[config.mk]
export PLATFORM = ihp-sg13g2
export DESIGN_NAME = control_unit
export DESIGN_NICKNAME = d
export VERILOG_FILES = /design/src/rtl/control_pkg.sv /design/src/rtl/control_decoder.sv /design/src/rtl/control_unit.sv
export SDC_FILE = /design/constraint.sdc
export NUM_CORES = 1
export LEC_CHECK = 0
export ABC_AREA = 1
export BUFFER_PORTS_ARGS = -buffer_cell sg13g2_buf_2
export CAP_MARGIN = 20
export CORE_UTILIZATION = 30
export CTS_BUF_LIST = sg13g2_buf_16
export CTS_CLUSTER_SIZE = 6
export DETAILED_ROUTE_END_ITERATION = 8
export PLACE_DENSITY = 0.54
export SYNTH_ARGS = -nofsm -noshare
export SYNTH_HDL_FRONTEND = slang
export SYNTH_SLANG_ARGS = --single-unit
[constraint.sdc]
create_clock -name clk -period 1.8 [get_ports clk]
set_input_delay 0.09 -clock clk [delete_from_list [all_inputs] [get_ports clk]]
set_output_delay 0.09 -clock clk [all_outputs]
set_load 0.02 [all_outputs]
[src/rtl/control_pkg.sv]
// Shared definitions for the accumulator-datapath control unit: opcodes,
// ALU function codes, FSM state encoding and jump-condition helper.
package control_pkg;

  // Opcodes, instr[8:5]
  localparam logic [3:0] OP_NOP   = 4'h0;
  localparam logic [3:0] OP_LDI   = 4'h1;
  localparam logic [3:0] OP_ADDI  = 4'h2;
  localparam logic [3:0] OP_SUBI  = 4'h3;
  localparam logic [3:0] OP_NANDI = 4'h4;
  localparam logic [3:0] OP_OUT   = 4'h5;
  localparam logic [3:0] OP_JMP   = 4'h6;
  localparam logic [3:0] OP_JC    = 4'h7;
  localparam logic [3:0] OP_JZ    = 4'h8;
  localparam logic [3:0] OP_JNC   = 4'h9;
  localparam logic [3:0] OP_JNZ   = 4'hA;
  localparam logic [3:0] OP_HLT   = 4'hF;

  // ALU function select codes
  localparam logic [2:0] F_PASSA = 3'b000;
  localparam logic [2:0] F_SUB   = 3'b001;
  localparam logic [2:0] F_PASSB = 3'b010;
  localparam logic [2:0] F_ADD   = 3'b011;
  localparam logic [2:0] F_NAND  = 3'b100;

  typedef enum logic [1:0] {
    S_FETCH  = 2'd0,
    S_DECODE = 2'd1,
    S_EXEC   = 2'd2,
    S_HALT   = 2'd3
  } state_t;

  typedef enum logic [2:0] {
    JC_ALWAYS = 3'd0,
    JC_C      = 3'd1,
    JC_Z      = 3'd2,
    JC_NC     = 3'd3,
    JC_NZ     = 3'd4
  } jcond_t;

  // Resolve a jump condition against the latched flags
  function automatic logic jump_taken(input jcond_t cond, input logic c, input logic z);
    logic taken;
    case (cond)
      JC_ALWAYS: taken = 1'b1;
      JC_C:      taken = c;
      JC_Z:      taken = z;
      JC_NC:     taken = ~c;
      JC_NZ:     taken = ~z;
      default:   taken = 1'b0;
    endcase
    return taken;
  endfunction

endpackage

[src/rtl/control_decoder.sv]
// Purely combinational opcode decoder: datapath enables, ALU select and
// instruction class (ALU / jump / halt) with the jump condition.
module control_decoder
  import control_pkg::*;
(
  input  logic [3:0] opcode,
  output logic [2:0] f_sel,
  output logic       en_db,
  output logic       en_r,
  output logic       en_acc,
  output logic       is_alu,
  output logic       is_jump,
  output logic       is_halt,
  output jcond_t     jcond
);

  // Opcode to control-word lookup; unknown opcodes decode as NOP
  always_comb begin
    f_sel   = F_PASSA;
    en_db   = 1'b0;
    en_r    = 1'b0;
    en_acc  = 1'b0;
    is_alu  = 1'b0;
    is_jump = 1'b0;
    is_halt = 1'b0;
    jcond   = JC_ALWAYS;
    case (opcode)
      OP_LDI:   begin f_sel = F_PASSB; en_db = 1'b1; en_acc = 1'b1; is_alu = 1'b1; end
      OP_ADDI:  begin f_sel = F_ADD;   en_db = 1'b1; en_acc = 1'b1; is_alu = 1'b1; end
      OP_SUBI:  begin f_sel = F_SUB;   en_db = 1'b1; en_acc = 1'b1; is_alu = 1'b1; end
      OP_NANDI: begin f_sel = F_NAND;  en_db = 1'b1; en_acc = 1'b1; is_alu = 1'b1; end
      OP_OUT:   begin en_r = 1'b1; end
      OP_JMP:   begin is_jump = 1'b1; jcond = JC_ALWAYS; end
      OP_JC:    begin is_jump = 1'b1; jcond = JC_C; end
      OP_JZ:    begin is_jump = 1'b1; jcond = JC_Z; end
      OP_JNC:   begin is_jump = 1'b1; jcond = JC_NC; end
      OP_JNZ:   begin is_jump = 1'b1; jcond = JC_NZ; end
      OP_HLT:   begin is_halt = 1'b1; end
      default:  begin f_sel = F_PASSA; end
    endcase
  end

endmodule

[src/rtl/control_unit.sv]
// Fetch/decode/execute sequencer for the 5-bit accumulator datapath.
// Control outputs are registered: they are computed in DECODE from the
// incoming ROM word and are therefore valid for exactly the EXECUTE cycle.
module control_unit
  import control_pkg::*;
#(
  parameter int PC_W    = 5,
  parameter int INSTR_W = 9
) (
  input  logic               clk,
  input  logic               reset,
  input  logic               run,
  input  logic [INSTR_W-1:0] instr_in,
  input  logic               c_in,
  input  logic               ze_in,
  output logic [PC_W-1:0]    pc_out,
  output logic [4:0]         operand,
  output logic [2:0]         f_sel,
  output logic               en_db,
  output logic               en_r,
  output logic               en_acc,
  output logic               c_flag,
  output logic               z_flag,
  output logic               halt
);

  state_t            state_r, next_state_s;
  logic [PC_W-1:0]   pc_r, jump_target_s;
  logic [INSTR_W-1:0] ir_r;
  logic              c_flag_r, z_flag_r, halt_r;
  logic [2:0]        f_sel_r, f_sel_nxt_s;
  logic              en_db_r, en_r_r, en_acc_r;
  logic              en_db_nxt_s, en_r_nxt_s, en_acc_nxt_s, halt_nxt_s;
  logic [3:0]        dec_op_s;
  logic [2:0]        dec_f_sel_s;
  logic              dec_en_db_s, dec_en_r_s, dec_en_acc_s;
  logic              dec_is_alu_s, dec_is_jump_s, dec_is_halt_s;
  jcond_t            dec_jcond_s;
  logic              take_jump_s, flag_upd_s;

  // Decoder sees the incoming word in DECODE and the held IR in EXECUTE
  always_comb begin
    if (state_r == S_DECODE) dec_op_s = instr_in[8:5];
    else                     dec_op_s = ir_r[8:5];
  end

  control_decoder u_decoder (
    .opcode  (dec_op_s),
    .f_sel   (dec_f_sel_s),
    .en_db   (dec_en_db_s),
    .en_r    (dec_en_r_s),
    .en_acc  (dec_en_acc_s),
    .is_alu  (dec_is_alu_s),
    .is_jump (dec_is_jump_s),
    .is_halt (dec_is_halt_s),
    .jcond   (dec_jcond_s)
  );

  // Jump resolution and flag-update qualification for the EXECUTE cycle
  always_comb begin
    jump_target_s      = '0;
    jump_target_s[4:0] = ir_r[4:0];
    take_jump_s = (state_r == S_EXEC) && dec_is_jump_s &&
                  jump_taken(dec_jcond_s, c_flag_r, z_flag_r);
    flag_upd_s  = (state_r == S_EXEC) && dec_is_alu_s;
  end

  // FSM state register
  always_ff @(posedge clk or posedge reset) begin
    if (reset) state_r <= S_FETCH;
    else       state_r <= next_state_s;
  end

  // FSM next-state logic; HALT is left only through reset
  always_comb begin
    next_state_s = state_r;
    case (state_r)
      S_FETCH:  next_state_s = run ? S_DECODE : S_FETCH;
      S_DECODE: next_state_s = S_EXEC;
      S_EXEC:   next_state_s = dec_is_halt_s ? S_HALT : S_FETCH;
      S_HALT:   next_state_s = S_HALT;
      default:  next_state_s = S_FETCH;
    endcase
  end

  // FSM output logic: next-cycle control word, non-zero only entering EXECUTE
  always_comb begin
    f_sel_nxt_s  = F_PASSA;
    en_db_nxt_s  = 1'b0;
    en_r_nxt_s   = 1'b0;
    en_acc_nxt_s = 1'b0;
    if (state_r == S_DECODE) begin
      f_sel_nxt_s  = dec_f_sel_s;
      en_db_nxt_s  = dec_en_db_s;
      en_r_nxt_s   = dec_en_r_s;
      en_acc_nxt_s = dec_en_acc_s;
    end else begin
      f_sel_nxt_s  = F_PASSA;
      en_db_nxt_s  = 1'b0;
      en_r_nxt_s   = 1'b0;
      en_acc_nxt_s = 1'b0;
    end
    halt_nxt_s = (next_state_s == S_HALT);
  end

  // Output registers; async reset kills any in-flight enable pulse
  always_ff @(posedge clk or posedge reset) begin
    if (reset) begin
      f_sel_r  <= F_PASSA;
      en_db_r  <= 1'b0;
      en_r_r   <= 1'b0;
      en_acc_r <= 1'b0;
      halt_r   <= 1'b0;
    end else begin
      f_sel_r  <= f_sel_nxt_s;
      en_db_r  <= en_db_nxt_s;
      en_r_r   <= en_r_nxt_s;
      en_acc_r <= en_acc_nxt_s;
      halt_r   <= halt_nxt_s;
    end
  end

  // PC, IR and flags; a taken jump overrides the DECODE increment
  always_ff @(posedge clk or posedge reset) begin
    if (reset) begin
      pc_r     <= '0;
      ir_r     <= '0;
      c_flag_r <= 1'b0;
      z_flag_r <= 1'b0;
    end else begin
      if (state_r == S_DECODE) begin
        ir_r <= instr_in;
        pc_r <= pc_r + PC_W'(1);
      end else if (take_jump_s) begin
        pc_r <= jump_target_s;
      end else begin
        pc_r <= pc_r;
      end
      if (flag_upd_s) begin
        c_flag_r <= c_in;
        z_flag_r <= ze_in;
      end else begin
        c_flag_r <= c_flag_r;
        z_flag_r <= z_flag_r;
      end
    end
  end

  assign pc_out  = pc_r;
  assign operand = ir_r[4:0];
  assign f_sel   = f_sel_r;
  assign en_db   = en_db_r;
  assign en_r    = en_r_r;
  assign en_acc  = en_acc_r;
  assign c_flag  = c_flag_r;
  assign z_flag  = z_flag_r;
  assign halt    = halt_r;

endmodule
==> results.ini, run 1 <==
[clock_network]
cts_num_sinks=24
clockBufferDepth=2
clk_latency_ns=0.13
hold_buffers=0
post-cts-setup-buffers=0
clockRootBuffer=buf_16
ctsResizeCount=0
cts_tree=done
h-tree-depth=2
tritoncts.num_buffers=5
path_clk_slew_ns=0.02

[layout]
final_common_cell=nand2_1
nets=198
fin_util_pct=39.60
diodes=0
multi_input_area_sq_um=753.0
mostFrequentLayoutCells=40 x nand2_1, 33 x buf_2, 24 x dfrbpq_1
fillCellCount=446
regArea_sq_um=1176
drive_gt1_share_pct=23.63
area_delta_synth_final_pct=23.78

[floorplanning]
rows=21
nWellTaps=0
die_area_sq_um=14180
start_util_pct=31.99
pin_count=33
die_w_um=119.1
die_y_um=119.1
core-area_sq_um=6630

[drt]
first_iter_violations=47
drt-total-wl_um=4030
dr_total_vias=977
drc=0
final_antenna_net_count=0
vias_per_cell=5.368
drt-pass1-iter-count=4
wl_per_cell_um=22.14

[yosys]
syn_inst=147
synth_top_area_cell=dfrbpq_1
yosysWarnings=1
synthesis.area_sq_um=2121
yosysSeqAreaShare_pct=55.43
synthTopCellsByArea=dfrbpq_1 55%, nand2_1 14%, nand3_1 6.4%
synth.distinct_cells=14
syn_area_per_cell_sq_um=14.43
synth-seq-cells=24
yosysTopAreaCellShare_pct=55.43
synth_nets=161

[critical_path]
r2r_start=state_r[1]
worstPathRequired_ns=1.82
crit_fanout=8
r2r-end=pc_out[3]
path_cells=inv_8, nand2_2, buf_2, o21ai_1, nand2_2, inv_2, nor2_1, nand2_1, nand3_1, nand2_2, nand2_1, nand2_1
endpoint_kind=flop
crit_start=state_r[1]
crit_arrival_ns=1.60
max_stage_delay_ns=0.29
reg2reg_depth=12
crit_end=pc_out[3]
crit_slowest_cell=o21ai_1
cp-start-kind=flop
regToRegSetupSlack_ns=0.22
critPathKind=flop to flop

[place]
io_buffer_count=32
place_congestion=0.5027
place_hpwl_um=3271
preCtsSetupSlack_ns=0.2459

[hold_path]
hold_path.class=input pin to flop

[sta]
skew_ns=0.001661
hold_ws_ns=0.08571
setup_viol=0
layout_min_cycle_time_ns=1.584
slew_headroom_pct=86.94
tightest_slew_ns=0.3275
fmax_ghz=0.6313
drv_fanout=0
slew_viol_final=0
finalHoldViolCount=0
finalSetupTns_ns=0
rsz0062_at_grt=false
fin_crit_sh_pct=88.00
fin_ws_ns=0.2160

[global_route]
grt_util_all_layers_pct=4.147
grt-ovfl-total=0
grt_pass1_vias=957
antenna_found_initial=0
grt_pass1_wl_um=6292
grt_max_degree=9

[power]
ir_worst_vdd_v=0.004249
leakagePower_nw=261.3
powerDensity_nw_per_um2=938.0

[run_status]
status=complete, no violations

[job]
max-cap-violations=0

==> registers in the layout, indices dropped and copies added, names as in the netlist <==
name / flops
en_acc: 1
ir_r: 9
halt: 1
state_r: 2
pc_out: 5
f_sel: 3
z_flag: 1
c_flag: 1
en_r: 1
==> per-stage QoR <==
stage	power (W)	instances	cell area, sq um
final	0.002463	182	2625
after global routing	0.002620	182	2625
after CTS	0.002487	182	2625
after detailed placement	0.001913	177	2399
after global placement	0.001900	177	2399
after floorplan	0.001661	147	2121
==> final cells by class <==
class / count / share of cell area [%]
clock buffers: 5 / 8.639
inverters: 22 / 5.114
multi-input cells: 93 / 28.68
flip-flops and latches: 24 / 44.78
repair buffers: 38 / 12.79
==> kinds of logic after synthesis <==
kind of cell           count (synthesis)  synth area share, %
buffers and inverters                 30                9.068
flip-flops                            24                55.43
AO/OA/AOI/OAI                         15                6.416
AND/OR/NAND/NOR                       78                29.08
==> routing by layer <==
layer	GRT usage, %	wire (um)
Metal5	0	0
Metal4	0	34
Metal3	6.658	1835
Metal2	10.38	2161
==> cells in the mapped netlist <==
| cell | n |
|---|---|
| nor2_1 | 15 |
| inv_2 | 1 |
| a21oi_1 | 4 |
| nand3_1 | 15 |
| o21ai_1 | 11 |
| nand2b_1 | 2 |
| inv_1 | 20 |
| and3_1 | 1 |
| buf_1 | 8 |
| nand2_2 | 3 |
| dfrbpq_1 | 24 |
| nor3_1 | 2 |
| nand2_1 | 40 |
| inv_8 | 1 |
==> power breakdown <==
part           internal [W]  switching (W)
registers           0.00104      0.0000779
logic              0.000271       0.000510
clock network      0.000404       0.000160
total               0.00171       0.000748
==> worst max-delay path, delay by kind of cell (launching register included) <==
kind	cells	cell delay, ns
and+or+nand+nor	8	0.71
AOI/OAI and AO/OA	1	0.29
buffers and inverters	3	0.26
DFF	1	0.22
==> worst min path at each step <==
stage / startpoint / to / cells past startpoint
floorplan: instr_in[6] / en_r / 1
global placement: instr_in[6] / en_r / 2
detailed placement: instr_in[6] / en_r / 2
CTS: instr_in[6] / en_r / 2
global route: instr_in[6] / en_r / 2
finish: instr_in[6] / en_r / 2
Note: power is estimated with default switching activity, not from simulation.
==> run 2: changes to the inputs <==
SYNTH_HIERARCHICAL = 1   (was unset)
==> run 2 against run 1 <==
Sequential share of layout area fell by 0.40 points. Largest power group unchanged. Cell area increased by 5.1%. Global-route usage shrank 0.071 points. Hold slack improved by 0.038 ns. Routed wire length up 3.6%. Highest routed layer unchanged. Maximum frequency down 4.9%. Non-clock buffer count increased by 3.
==> results.ini, run 2 <==
[floorplanning]
rows=22
start_util_pct=31.26
core-area_sq_um=7145
die_area_sq_um=14710
die_w_um=121.3
nWellTaps=0
pin_count=33
die_y_um=121.3

[critical_path]
crit_start=state_r[0]
worstPathRequired_ns=1.82
reg2reg_depth=13
cp-start-kind=flop
critPathKind=flop to flop
endpoint_kind=flop
regToRegSetupSlack_ns=0.13
crit_arrival_ns=1.68
r2r-end=pc_out[1]
crit_fanout=7
r2r_start=state_r[0]

[layout]
fillCellCount=480
largest_reg_flops=9
mostFrequentLayoutCells=32 x buf_2, 25 x dfrbpq_1, 24 x nand2_1
top_register=ir_r
diodes=0
drive_gt1_share_pct=28.33
area_delta_synth_final_pct=23.56
final_common_cell=buf_2
fin_util_pct=38.62
nets=193

[clock_network]
clockRootBuffer=buf_16
tritoncts.num_buffers=5
clk_latency_ns=0.13
path_clk_slew_ns=0.02
cts_num_sinks=25
cts_tree=done
clockBufferDepth=2
h-tree-depth=2

[drt]
drt-pass1-iter-count=4
first_iter_violations=69
final_antenna_net_count=0
dr_total_vias=1027
wl_per_cell_um=23.19
drc=0
vias_per_cell=5.706
drt-total-wl_um=4175

[sta]
tightest_slew_ns=0.2383
drv_fanout=0
setup_viol=0
fmax_ghz=0.6005
skew_ns=0.0009729
slew_headroom_pct=90.50
finalHoldViolCount=0
layout_min_cycle_time_ns=1.665
slew_viol_final=0
fin_crit_sh_pct=92.52

[power]
powerDensity_nw_per_um2=925.4
power_w=0.002554
ir_worst_vdd_v=0.004858
leakagePower_nw=285.0

[place]
io_buffer_count=32
place_congestion=0.4987
place_hpwl_um=3276

[hold_path]
hold_path.class=input pin to flop
hold-path-endpoint=ir_r[2]
hp-start=instr_in[2]
hold_depth=3

[global_route]
grt_max_degree=9
antenna_found_initial=0
grt_pass1_vias=1019
grt_pass1_wl_um=6508
grt_util_all_layers_pct=4.076
grt-ovfl-total=0

[yosys]
yosysMostFrequentCell=dfrbpq_1
yosysWarnings=4
syn_area_per_cell_sq_um=15.84
synth_ff_type=dfrbpq_1
syn_inst=141
synth-seq-cells=25
yosysTopAreaCellShare_pct=54.83
yosysSeqAreaShare_pct=54.83
synthTopCellsByArea=dfrbpq_1 55%, nand2_1 7.8%, nand3_1 7.3%
synth.distinct_cells=24
synth_commonest_cells=25 x dfrbpq_1, 24 x nand2_1, 18 x nand3_1
synth_nets=155
synth_top_area_cell=dfrbpq_1
synthesis.area_sq_um=2234

[run_status]
status=complete, no violations

[job]
max-cap-violations=0

==> run 2: layout make-up <==
class / instances / area (sq um) / share of cell area [%]
Clock buffer: 5 / 226.8 / 8.218
Clock inverter: 3 / 16.33 / 0.5917
Inverter: 20 / 137.9 / 4.997
Multi-Input combinational cell: 86 / 791.1 / 28.67
Sequential cell: 25 / 1225 / 44.38
Timing Repair Buffer: 41 / 362.9 / 13.15
==> run 2: cell families after synthesis <==
logic type / after synthesis / share of synthesized area (%)
xor+xnor: 1 / 0.6499
simple gates: 66 / 25.02
mux: 4 / 3.249
buf+inv: 30 / 9.911
flops: 25 / 54.83
compound gates: 15 / 6.336
==> run 2: where the power goes <==
group / internal (W) / switching, W
Clock: 0.000409 / 0.000169
Combinational: 0.000333 / 0.000497
Sequential: 0.00106 / 0.0000859
Total: 0.00180 / 0.000751
==> run 2: routing by layer <==
layer,up-vias,global-route usage (%),part of all wire (%),routed length (um)
Metal5,-,0,0,0
Metal4,0,0,1.1,47
Metal3,15,5.872,43,1787
Metal2,471,11.05,56,2340
Metal1,541,-,-,-
==> run 2: per-stage QoR <==
step | setup TNS [ns] | cell area (sq um) | setup WS (ns) | hold slack [ns] | std cells
global route | -0.01754 | 2760 | -0.01206 | 0.1202 | 180
floorplan | 0 | 2234 | 0.2379 | 0.1894 | 141
finish | 0 | 2760 | 0.1347 | 0.1237 | 180
CTS | 0 | 2734 | 0.05747 | 0.1149 | 178
global placement | 0 | 2491 | 0.1778 | 0.2586 | 170
detailed placement | 0 | 2491 | 0.07622 | 0.2591 | 170
==> run 2: timing repair <==
action / CTS / global route
setup buffers: 0 / 2
endpoints found under the setup margin: 0 / 5
hold buffers: 0 / 0
resized for setup: 0 / 2
==> run 2: worst max-delay path, cell delays in order, from the launching register on <==
cell      delay [ns]
dfrbpq_1        0.24
inv_8           0.05
nor2_2          0.14
mux2_1          0.26
inv_2           0.07
nand3_1         0.13
nand3_1         0.08
nand3_1         0.09
a21oi_1         0.09
nand3_1         0.11
buf_4           0.10
buf_1           0.08
nand3_1         0.05
nand2_1         0.05
==> run 2: worst max-delay path by stage <==
stage,cells past startpoint,slack (ns),to
floorplan,13,0.24,pc_out[4]
global placement,12,0.18,pc_out[4]
detailed placement,12,0.08,pc_out[4]
CTS,12,0.06,pc_out[4]
global route,14,-0.01,pc_out[0]
finish,13,0.13,pc_out[1]
